--- config.mk ---
export PLATFORM = ihp-sg13g2
export DESIGN_NAME = adder_arbiter
export DESIGN_NICKNAME = d
export VERILOG_FILES = /design/src/rtl/adder_arbiter.sv
export SDC_FILE = /design/constraint.sdc
export NUM_CORES = 1
export LEC_CHECK = 0
export BUFFER_PORTS_ARGS = -buffer_cell sg13g2_buf_4
export CAP_MARGIN = 0
export CORE_ASPECT_RATIO = 0.7
export CORE_MARGIN = 18
export CORE_UTILIZATION = 52
export DETAILED_ROUTE_END_ITERATION = 10
export MAX_ROUTING_LAYER = Metal4
export PLACE_DENSITY = 0.89
export SYNTH_ARGS = -nofsm -noshare
export SYNTH_HDL_FRONTEND = slang
export SYNTH_SLANG_ARGS = --single-unit
--- constraint.sdc ---
create_clock -name clk -period 8 [get_ports clk]
set_clock_uncertainty 0.05 [all_clocks]
set_input_delay 1.2 -clock clk [delete_from_list [all_inputs] [get_ports clk]]
set_output_delay 1.2 -clock clk [all_outputs]
set_load 0.02 [all_outputs]
--- src/rtl/adder_arbiter.sv ---
// adder_arbiter: one shared WIDTH-bit adder serving NREQ requesters.
// Round-robin arbitration picks one request per cycle. Its sum and carry
// go into a single-entry response buffer that is tagged with the winner's
// index.
//
// Ports:
//   clk, rst_n         clock; asynchronous active-low reset
//   req_valid[NREQ]    per-requester request strobe
//   req_a, req_b       packed operands; slice i belongs to requester i
//   req_ready[NREQ]    one-hot acceptance (combinational)
//   rsp_valid          response buffer holds a result
//   rsp_ready          consumer accepts the response
//   rsp_y, rsp_cout    registered sum and carry-out
//   rsp_id             index of the requester that produced rsp_y
module adder_arbiter #(
  parameter int WIDTH = 32,
  parameter int NREQ  = 4,
  parameter int IDW   = $clog2(NREQ)
) (
  input  logic                  clk,
  input  logic                  rst_n,
  input  logic [NREQ-1:0]       req_valid,
  input  logic [NREQ*WIDTH-1:0] req_a,
  input  logic [NREQ*WIDTH-1:0] req_b,
  output logic [NREQ-1:0]       req_ready,
  output logic                  rsp_valid,
  input  logic                  rsp_ready,
  output logic [WIDTH-1:0]      rsp_y,
  output logic                  rsp_cout,
  output logic [IDW-1:0]        rsp_id
);

  logic [IDW-1:0]   rr_ptr, g, idx;
  logic             any, accept, gnt;
  logic [WIDTH-1:0] a_sel, b_sel;
  logic [WIDTH:0]   sum;

  // Rotating priority search: first valid at or after rr_ptr, wrapping.
  always_comb begin
    any = 1'b0;
    g   = '0;
    idx = '0;
    for (int k = 0; k < NREQ; k++) begin
      idx = IDW'((32'(rr_ptr) + k) % NREQ);
      if (!any && req_valid[idx]) begin
        any = 1'b1;
        g   = idx;
      end
    end
  end

  // Operand mux feeding the single shared adder.
  always_comb begin
    a_sel = '0;
    b_sel = '0;
    for (int k = 0; k < NREQ; k++) begin
      if (g == IDW'(k)) begin
        a_sel = req_a[k*WIDTH +: WIDTH];
        b_sel = req_b[k*WIDTH +: WIDTH];
      end
    end
  end

  assign sum = {1'b0, a_sel} + {1'b0, b_sel};

  // The buffer can take a new result when it is empty, or when it is
  // being drained on this same edge. Reset gates the grant so req_ready
  // stays low while rst_n is asserted.
  assign accept    = ~rsp_valid | rsp_ready;
  assign gnt       = rst_n & any & accept;
  assign req_ready = gnt ? (NREQ'(1) << g) : '0;

  always_ff @(posedge clk or negedge rst_n) begin
    if (!rst_n) begin
      rsp_valid <= 1'b0;
      rsp_y     <= '0;
      rsp_cout  <= 1'b0;
      rsp_id    <= '0;
      rr_ptr    <= '0;
    end else if (gnt) begin
      // Loads while empty, or replaces a result consumed on this edge.
      rsp_valid           <= 1'b1;
      {rsp_cout, rsp_y}   <= sum;
      rsp_id              <= g;
      rr_ptr              <= (g == IDW'(NREQ-1)) ? '0 : g + 1'b1;
    end else if (rsp_ready) begin
      rsp_valid <= 1'b0;
    end
  end

endmodule

==> results by group, run 1 <==
STA
  • Slew Limit Fails: 0
  • WHS: 231.2 ps
  • Minimum clock period: ~4600 ps
  • TNS Setup: 0 ps
  • Slew headroom: 0.7541
  • Hold Vio Cnt, Final: 0
  • Worst-Margin Slew: just over 600 ps
  • Fin worst setup slack: between 3000 and 4000 ps
  • Final setup fails: 0
  • Max Freq: around 220 MHz
  • Final worst path period share: 0.5774
  • Pins over their fanout limit: 0
  • RSZ-0062 raised after global routing: no

Critical path
  • RR Endpoint: rsp_y[24]
  • Critical Path Source Type: input port
  • Critical Path AT: about 4600 ps
  • Setup crit end kind: flip-flop
  • Crit path required time: 8000 ps
  • Crit path kind: input port to flip-flop
  • RR Startpoint: rr_ptr[1]
  • R2r worst-path depth: 16
  • Critical Path Fanout Max: 8
  • Reg2reg setup slack: between 4000 and 5000 ps

GRT
  • Metal2 usage: 0.3601
  • Most Crowded Layer GR: Metal2
  • GR Overflow Total: 0
  • Metal3 GRT Util: 0.2230
  • Largest net degree at the start of global routing: 9
  • Total track usage: 0.1993
  • Metal4 Use GR: 0.006229
  • First-pass GRT wire length: between 40000 and 50000 µm
  • Vias in the first global route: 5500
  • Initial antenna violation count: 0

Logic synthesis
  • Post-synthesis instance total: 515
  • Main synth FF type: dfrbpq_1
  • Area leader, netlist: mux4_1
  • Top cell type's share of synthesized area: 0.2912
  • Total number of yosys warnings: 1
  • Top cells by area, synth: mux4_1 (29%), dfrbpq_1 (22%), xnor2_1 (8.4%)
  • Sequential fraction of the synthesis area: 0.2189
  • Synthesized net count: about 780
  • Mapped Area: 8506 µm²
  • Syn avg cell area: around 17 µm²
  • Synth cell types: 36
  • Flops & latches, synth: 38

Cells and area
  • Area Overhead vs Synth: 52.75%
  • Antenna Cells: 0
  • Fin nets: 1097
  • Sequential Area: 1862 µm²
  • # fillers: around 630
  • Share of cells above drive strength 1: 0.3813
  • Area of the multi-input gates: about 6100 µm²

CTS
  • Worst-Skew Late Latency: about 170 ps
  • Setup Buffers After CTS: 0
  • Clock Path Buffers: 2
  • CTS tree: done
  • Num CTS Buffers: 9
  • Worst-path clk slew: 30 ps
  • TritonCTS sink count: 38
  • Htree depth: 3
  • Post-CTS Resized: 0
  • CTS hold repair buffers: 0
  • Root Buffer: buf_8

Die
  • Initial Utilization: 0.5282
  • Tapcells: 0
  • Core region area: about 16000 µm²
  • Chip Width: 188.9 µm
  • Die Ht: 143.0 µm
  • I/O pin total: slightly above 300
  • DIE AREA: 27010 µm²
  • # rows: 28

Power and ir drop
  • Pwr per Cell Area: between 100 and 150 nW/µm²
  • Leak Pwr: approximately 330 nW
  • Maximum vdd drop: between 1.5 and 2 mV

Hold path
  • HP Start: rsp_y[15]
  • Min-Delay Endpoint: rsp_y[15]
  • Worst Hold Class: flip-flop to flip-flop
  • Worst Hold Depth: 2

Detailed routing
  • Antenna-violating nets left: 0
  • DRT iter0 DRCs: between 300 and 400
  • Vias post-DR: about 5400
  • Pre-Repair DR Iteration Count: 4
  • Via-per-instance ratio: 6.434
  • Post-route DRC: 0
  • Post-Route WL: around 29000 µm
  • Post-DR wirelength/cell: 34.83 µm

Place
  • Port Buffers: 302
  • Worst slack at placement: 3273 ps
  • Detail Placement HPWL: around 26000 µm
  • GPL Wtd Cong: roughly 0.82

Job
  • Max_cap viols: 0

Outcome
  • Status: complete, no violations
==> cells in the mapped netlist, types with 3 or more instances <==
library cell and instances:
a22oi_1 7, buf_1 17, xor2_1 13, a21o_1 11, or2_1 8, and2_1 10, nor3_1 12, and3_1 3
xnor2_1 49, dfrbpq_1 38, nand3_1 9, a221oi_1 8, inv_1 25, nor2_1 35, nand2_1 58, nand2b_1 11
a21oi_1 23, buf_4 5, nand3b_1 9, buf_2 4, or3_1 3, mux4_1 65, o21ai_1 60, nor4_1 8
mux2_1 3, nor2b_1 3, buf_8 5
==> registers in the layout, summed over array words and instances (netlist names) <==
signal and cells:
rsp_cout 1, rr_ptr 2, rsp_id 2, rsp_valid 1
rsp_y 32
==> placed cells by master (no fill, tap or decap), types with 7 or more instances in the layout <==
cell type and n:
a221oi_1 8, nor3_1 12, nand2b_1 11, or2_1 8
dfrbpq_1 38, a21oi_1 23, mux4_1 65, buf_8 9
inv_1 27, o21ai_1 60, a22oi_1 7, nand3b_1 9
nor2_1 35, buf_4 302, buf_1 38, xnor2_1 49
a21o_1 11, nor4_1 8, nand3_1 9, nand2_1 58
and2_1 10, xor2_1 13
==> cell families (layout without fill, tap and decap cells) <==
logic type                after synthesis  in the layout  synth area share
DFF                                    38             38            0.2189
AOI/OAI and AO/OA                     111            111            0.1309
and+or+nand+nor                       179            179            0.1843
xor gates and xnor gates               62             62            0.1058
muxes                                  68             68            0.2976
buffers and inverters                  57            376           0.06250
==> worst max-delay path: stages <==
cell and delay, ps:
buf_4 70, nand2b_1 50, a21oi_1 80, nor3_1 490, buf_1 300, buf_1 310
mux4_1 310, nor2_1 90, nor4_1 170, nand3_1 150, a221oi_1 370, a221oi_1 280
a22oi_1 210, a21oi_2 130, o21ai_1 160, xnor2_1 120, mux2_1 120
==> report_power, final <==
part / internal, W / switching (W)
logic: 0.000609 / 0.000596
clock network: 0.0000833 / 0.0000532
registers: 0.000381 / 0.0000345
==> final cells by class <==
class                   count  share of cell area
multi-input cells         420              0.4705
clock inverters             2           0.0008379
flip-flops and latches     38              0.1433
clock buffers               9             0.01634
repair buffers            340              0.3586
inverters                  25             0.01047
==> routing by layer <==
layer | vias up | wire (µm)
Metal1 | 2648 | -
Metal2 | 2508 | 14440
Metal3 | 210 | 13390
Metal4 | 0 | 1221
Metal5 | - | 0
==> worst max-delay path by stage <==
stage,start,end,slack (ps),depth (start not counted)
2_1_floorplan,req_valid[2],req_ready[2],4180,10
5_1_grt,req_valid[0],rsp_y[24],3120,17
6_report,req_valid[0],rsp_y[24],3380,17
3_3_place_gp,req_valid[2],rsp_y[24],3440,17
4_1_cts,req_valid[0],rsp_y[24],3450,17
3_5_place_dp,req_valid[0],rsp_y[24],3270,17
==> through the flow <==
stage / instance area (µm²) / std cells / util / total power [W]
CTS: 12990 / 834 / 0.8068 / 0.001747
global placement: 12770 / 823 / 0.7929 / 0.001556
detailed placement: 12770 / 823 / 0.7929 / 0.001606
floorplan: 8506 / 515 / - / 0.001279
finish: 12990 / 834 / 0.8068 / 0.001758
global route: 12990 / 834 / 0.8068 / 0.001858
Note: power is estimated with default switching activity, not from simulation.
==> inputs of run 2 (changes only) <==
--- a/config.mk
+++ b/config.mk
@@ -9,10 +9,10 @@
 export CAP_MARGIN = 0
 export CORE_ASPECT_RATIO = 0.7
 export CORE_MARGIN = 18
-export CORE_UTILIZATION = 52
+export CORE_UTILIZATION = 48
 export DETAILED_ROUTE_END_ITERATION = 10
 export MAX_ROUTING_LAYER = Metal4
-export PLACE_DENSITY = 0.89
+export PLACE_DENSITY = 0.83
 export SYNTH_ARGS = -nofsm -noshare
 export SYNTH_HDL_FRONTEND = slang
 export SYNTH_SLANG_ARGS = --single-unit
==> constraint.sdc (replaced) <==
create_clock -name clk -period 4.6 [get_ports clk]
set_clock_uncertainty 0.05 [all_clocks]
set_input_delay 0.69 -clock clk [delete_from_list [all_inputs] [get_ports clk]]
set_output_delay 0.69 -clock clk [all_outputs]
set_load 0.02 [all_outputs]
==> results by group, run 2 (synthesized netlist as in run 1, its figures left out) <==
STA
  • Minimum clock period: 3846 ps
  • Pins over their fanout limit: 0 (unchanged)
  • Hold Vio Cnt, Final: 0 (unchanged)
  • Slew headroom: 0.7297 (-0.02444)
  • Final worst path period share: 0.8360
  • TNS Setup: 0 ps (unchanged)
  • Max Freq: between 200 and 300 MHz
  • Final setup fails: 0 (unchanged)
  • RSZ-0062 raised after global routing: no
  • Slew Limit Fails: 0 (unchanged)
  • WHS: 236.6 ps (+5.366 ps)
  • Worst-Margin Slew: 677.9 ps (+61.28 ps)

GRT
  • Most Crowded Layer GR: Metal2
  • Largest net degree at the start of global routing: 9 (unchanged)
  • First-pass GRT wire length: 42280 µm (-1.2%)
  • Total track usage: 0.1813 (-0.01806)
  • Metal2 usage: 0.3071 (-0.05297)
  • Metal4 Use GR: 0.001103 (-0.005126)
  • GR Overflow Total: 0 (unchanged)
  • Metal3 GRT Util: 0.2220 (-0.0009297)
  • Initial antenna violation count: 0 (unchanged)
  • Vias in the first global route: 5552 (+0.95%)

CTS
  • Clock Path Buffers: 2 (unchanged)
  • Post-CTS Resized: 0 (unchanged)
  • CTS tree: done
  • CTS hold repair buffers: 0 (unchanged)
  • Num CTS Buffers: 9 (unchanged)
  • TritonCTS sink count: 38 (unchanged)
  • Root Buffer: buf_8
  • Setup Buffers After CTS: 0 (unchanged)
  • Worst-Skew Late Latency: 170 ps (about the same)
  • Htree depth: 3 (unchanged)
  • Worst-path clk slew: 30 ps (about the same)

Critical path
  • Crit-path slowest cell: mux4_1
  • Crit-path max cell delay: 380 ps (-110 ps)
  • Critical Path Fanout Max: 8 (unchanged)
  • Crit path required time: 4590 ps (-3410 ps)
  • CP Buf/Inv Count: 3 (unchanged)
  • Critical Path Source Type: input port
  • Crit path kind: input port to flip-flop
  • Critical Path AT: 3840 ps (-780 ps)
  • Worst path depth: 16 (-1)
  • Delay-heaviest family, CP: simple AND/OR/NAND/NOR gates
  • Setup crit end kind: flip-flop
  • Cell Chain, Critical Path: buf_4 > nor2b_1 > a221oi_1 > nand2b_2 > buf_2 > buf_1 > mux4_1 > xnor2_1 > nor4_1 > a221oi_1 > nand3b_1 > a21oi_1 > nor4_1 > nor3_2 > mux2_1 > a22oi_1
  • R2r worst-path depth: 16 (unchanged)

Hold path
  • Worst Hold Class: flip-flop to flip-flop
  • Worst Hold Depth: 2 (unchanged)

Power and ir drop
  • Maximum vdd drop: 2.278 mV (+39%)
  • Leak Pwr: 403.6 nW (+23%)
  • Clock share of power: 0.079 (about the same)
  • Power share of the combinational group: 0.683 (-0.003)
  • Int Power: 0.001871 W (+74%)
  • Sw frac: 0.3847 (-0.004343)
  • Sequential power share: 0.238 (+0.002)
  • Pwr per Cell Area: 233.3 nW/µm² (+72%)
  • Sw Pwr: 0.001170 W (+71%)

Cells and area
  • Leading cell type in the layout, fill and taps excluded: buf_4
  • Max FFs per register: 32 (unchanged)
  • Share of cells above drive strength 1: 0.3878 (+0.006533)
  • Fin nets: 1101 (+0.36%)
  • Biggest register: rsp_y
  • Top Registers: rsp_y x32, rr_ptr x2, rsp_id x2
  • Area Overhead vs Synth: 53.24%
  • Design Area, Final: 13030 µm² (+0.32%)
  • Fin cells: 838 (+0.48%)
  • Antenna Cells: 0 (unchanged)
  • Most frequent cells in the layout: buf_4 (302), mux4_1 (65), o21ai_1 (60)

Detailed routing
  • Post-DR wirelength/cell: 34.01 µm (-2.4%)
  • Via-per-instance ratio: 6.215 (-3.4%)
  • Vias post-DR: 5208 (-2.9%)
  • Antenna-violating nets left: 0 (unchanged)
  • Post-Route WL: 28500 µm (-1.9%)
  • Pre-Repair DR Iteration Count: 5 (+1)
  • Post-route DRC: 0 (unchanged)
  • Metal3 Wirelength: 13800 µm (+3.1%)
  • Metal4 Wirelength: 892 µm (-27%)
  • Wl on Metal2: 13810 µm (-4.4%)
  • DRT iter0 DRCs: 404 (+1.5%)

Die
  • Die Ht: 147.4 µm (+3.1%)
  • DIE AREA: 28750 µm² (+6.5%)
  • Tapcells: 0 (unchanged)
  • Chip Width: 195.1 µm (+3.3%)
  • Core region area: 17360 µm² (+7.8%)
  • I/O pin total: 303 (unchanged)
  • # rows: 29 (+3.6%)
  • Initial Utilization: 0.4899 (-0.03830)

Place
  • Placed Area: 12810 µm² (+0.33%)
  • Placed cells: 827 (+0.49%)
  • GPL Wtd Cong: 0.8039 (-1.6%)
  • Detail Placement HPWL: 25460 µm (-1.8%)
  • Port Buffers: 302 (unchanged)

Outcome
  • Status: complete, no violations

Job
  • Max_cap viols: 0 (unchanged)
## run 2: cell types whose count changed in the layout (fill, tap and decap cells not counted)
cell / before / now
buf_1: 38 / 35
buf_2: 0 / 7
## run 2: cell type report
class / instances / area (µm²)
multi-input combinational: 420 / 6113
timing repair buffer: 344 / 4701
fill: 727 / 4329
sequential: 38 / 1862
clock buffer: 9 / 212.3
inverter: 25 / 136.1
clock inverter: 2 / 10.89
## run 2: worst min-delay path, delay by kind of cell, from the launching register on
family | cells | cell delay, ps
flip-flops | 1 | 180
AO/OA/AOI/OAI | 1 | 40
AND/OR/NAND/NOR | 1 | 40
## run 2: path summary, 6_finish.rpt
kind,startpoint,slack (ps),endpoint
worst min-delay path,rsp_y[6],240,rsp_y[6]
min in group asynchronous,rst_n,670,rsp_y[7]
worst max register to register,rr_ptr[1],1060,rsp_y[31]
max in group asynchronous,rst_n,3230,rsp_y[28]
worst max-delay path,req_valid[2],750,rsp_y[31]
worst min register to register,rsp_y[6],240,rsp_y[6]
## run 2: per-stage QoR
stage | total power [W] | setup WS [ps] | utilization
floorplan | 0.002224 | 1521 | -
global placement | 0.002717 | 795.1 | 0.7378
detailed placement | 0.002784 | 602.0 | 0.7378
CTS | 0.003031 | 791.3 | 0.7507
global route | 0.003231 | 507.2 | 0.7507
finish | 0.003041 | 754.2 | 0.7507
## run 2: power groups by stage
stage | sequential, W | combinational (W) | clock (W)
floorplan | 0.000787 | 0.00144 | 0
global placement | 0.000723 | 0.00199 | 0
detailed placement | 0.000728 | 0.00206 | 0
CTS | 0.000724 | 0.00207 | 0.000241
global route | 0.000737 | 0.00224 | 0.000254
finish | 0.000724 | 0.00208 | 0.000241
## run 2: metal layers
layer | vias to the layer above | share of wire
Metal5 | - | 0
Metal3 | 181 | 0.48
Metal2 | 2382 | 0.48
Metal1 | 2645 | -
Metal4 | 0 | 0.031
==> inputs of run 3 (changes only) <==
==> constraint.sdc (replaced) <==
create_clock -name clk -period 4.02 [get_ports clk]
set_clock_uncertainty 0.05 [all_clocks]
set_input_delay 0.603 -clock clk [delete_from_list [all_inputs] [get_ports clk]]
set_output_delay 0.603 -clock clk [all_outputs]
set_load 0.02 [all_outputs]
==> results by group, run 3 (synthesized netlist as in run 1, its figures left out) <==
Outcome
  • Status: complete, no violations

Cells and area
  • Biggest register: rsp_y
  • Antenna Cells: 0 (unchanged)
  • Top Registers: rsp_y x32, rr_ptr x2, rsp_id x2
  • Leading cell type in the layout, fill and taps excluded: buf_4
  • Sequential Area: 1862 µm² (unchanged)
  • Fin nets: 1106 (+0.45%)
  • Share of cells above drive strength 1: 0.3843 (-0.003487)
  • Max FFs per register: 32 (unchanged)
  • Most frequent cells in the layout: buf_4 (302), mux4_1 (65), o21ai_1 (60)
  • Area of the multi-input gates: 6113 µm² (unchanged)
  • # fillers: 748 (+2.9%)
  • Area Overhead vs Synth: 53.65%

CTS
  • Root Buffer: buf_8
  • Clock Path Buffers: 2 (unchanged)
  • Worst-Skew Late Latency: 170 ps (about the same)
  • Num CTS Buffers: 9 (unchanged)
  • Setup Buffers After CTS: 0 (unchanged)
  • CTS tree: done
  • TritonCTS sink count: 38 (unchanged)
  • Worst-path clk slew: 30 ps (about the same)
  • Post-CTS Resized: 0 (unchanged)
  • Htree depth: 3 (unchanged)
  • CTS hold repair buffers: 0 (unchanged)

Detailed routing
  • Vias post-DR: 5229 (+0.40%)
  • Pre-Repair DR Iteration Count: 5 (unchanged)
  • Wl on Metal2: 13500 µm (-2.2%)
  • Post-Route WL: 28570 µm (+0.24%)
  • Metal4 Wirelength: 911 µm (+2.1%)
  • Metal3 Wirelength: 14150 µm (+2.6%)
  • DRT iter0 DRCs: 342 (-15%)
  • Via-per-instance ratio: 6.203 (-0.19%)
  • Post-DR wirelength/cell: 33.89 µm (-0.36%)
  • Post-route DRC: 0 (unchanged)
  • Antenna-violating nets left: 0 (unchanged)

Die
  • Chip Width: 195.1 µm (unchanged)
  • # rows: 29 (unchanged)
  • Tapcells: 0 (unchanged)
  • Core region area: 17360 µm² (unchanged)
  • Die Ht: 147.4 µm (unchanged)
  • I/O pin total: 303 (unchanged)
  • DIE AREA: 28750 µm² (unchanged)
  • Initial Utilization: 0.4899 (unchanged)

GRT
  • Largest net degree at the start of global routing: 9 (unchanged)
  • Initial antenna violation count: 0 (unchanged)
  • First-pass GRT wire length: 42030 µm (-0.60%)
  • GR Overflow Total: 0 (unchanged)
  • Total track usage: 0.1819 (+0.0006149)
  • Vias in the first global route: 5584 (+0.58%)

Hold path
  • Min-Delay Endpoint: rsp_y[28]
  • Worst Hold Depth: 2 (unchanged)
  • HP Start: rsp_y[28]
  • Worst Hold Class: flip-flop to flip-flop

Critical path
  • Critical Path Source Type: input port
  • Crit path kind: input port to flip-flop
  • Cell Chain, Critical Path: buf_4 > nor2b_1 > a221oi_1 > nand2b_2 > buf_2 > buf_2 > buf_1 > mux4_1 > xnor2_1 > inv_1 > a221oi_1 > nand3b_1 > a21oi_1 > nor4_1 > nor3_2 > mux2_1 > a22oi_1
  • Critical Path AT: 3650 ps (-190 ps)
  • Critical Path Fanout Max: 8 (unchanged)
  • Crit-path max cell delay: 320 ps (-60 ps)
  • Crit-path slowest cell: a221oi_1
  • CP Buf/Inv Count: 5 (+2)
  • RR Startpoint: rr_ptr[1]
  • R2r worst-path depth: 16 (unchanged)
  • Delay-heaviest family, CP: simple AND/OR/NAND/NOR gates
  • Worst path depth: 17 (+1)
  • Setup crit end kind: flip-flop
  • Reg2reg setup slack: 610 ps (-450 ps)
  • Crit path required time: 4020 ps (-570 ps)
  • RR Endpoint: rsp_y[31]

Place
  • Detail Placement HPWL: 25620 µm (+0.65%)
  • Port Buffers: 302 (unchanged)
  • Worst slack at placement: 236.3 ps (-365.6 ps)
  • GPL Wtd Cong: 0.8012 (-0.34%)

STA
  • Pins over their fanout limit: 0 (unchanged)
  • RSZ-0062 raised after global routing: no
  • Minimum clock period: roughly 3700 ps
  • Fin worst setup slack: 367.0 ps (-387.2 ps)
  • Slew Limit Fails: 0 (unchanged)
  • Worst-Margin Slew: 381.8 ps (-296.1 ps)
  • Max Freq: about 270 MHz
  • Slew headroom: 0.8477 (+0.1181)
  • Final worst path period share: 0.9087
  • Hold Vio Cnt, Final: 0 (unchanged)
  • TNS Setup: 0 ps (unchanged)
  • Final setup fails: 0 (unchanged)

Power and ir drop
  • Leak Pwr: 396.9 nW (-1.6%)
  • Overall Power: 0.003476 W (+14%)
  • Pwr per Cell Area: 265.9 nW/µm² (+14%)
  • Maximum vdd drop: 16.94 mV (+640%)

Job
  • Max_cap viols: 0 (unchanged)
## run 3: power breakdown
group | switching, W | internal (W) | total [W]
combinational | 0.00116 | 0.00122 | 0.00238
sequential | 0.0000671 | 0.000758 | 0.000825
clock | 0.000107 | 0.000166 | 0.000273
## run 3: worst max-delay path by stage
stage	from	to	slack, ps
2_1_floorplan	req_valid[2]	rsp_y[24]	1030
3_3_place_gp	req_valid[2]	rsp_y[31]	390
3_5_place_dp	req_valid[2]	rsp_y[31]	240
4_1_cts	req_valid[2]	rsp_y[31]	420
5_1_grt	req_valid[2]	rsp_y[31]	160
6_report	req_valid[2]	rsp_y[31]	370
## run 3: tightest hold or removal path, stage by stage (launching register included)
cell	delay, ps
dfrbpq_1	180
nand2_1	40
o21ai_1	40
## run 3: layer usage
metal   part of all wire  track usage  up-vias
Metal1                 -            -     2658
Metal2              0.47       0.2967     2428
Metal3              0.50       0.2277      143
Metal4             0.032     0.005988        0
Metal5                 0            -        -
## run 3: layout make-up
cell class | instances | area share
Inverter | 25 | 0.01041
Timing Repair Buffer | 349 | 0.3623
Sequential cell | 38 | 0.1424
Multi-Input combinational cell | 420 | 0.4677
Clock buffer | 9 | 0.01624
Clock inverter | 2 | 0.0008330
## run 3: through the flow
step	area, µm²	std cells	util	hold slack, ps
6_report	13070	843	0.7527	235.5
5_1_grt	13070	843	0.7527	249.7
4_1_cts	13070	843	0.7527	238.0
3_5_place_dp	12850	832	0.7398	230.2
3_3_place_gp	12850	832	0.7398	223.8
2_1_floorplan	8506	515	-	238.6
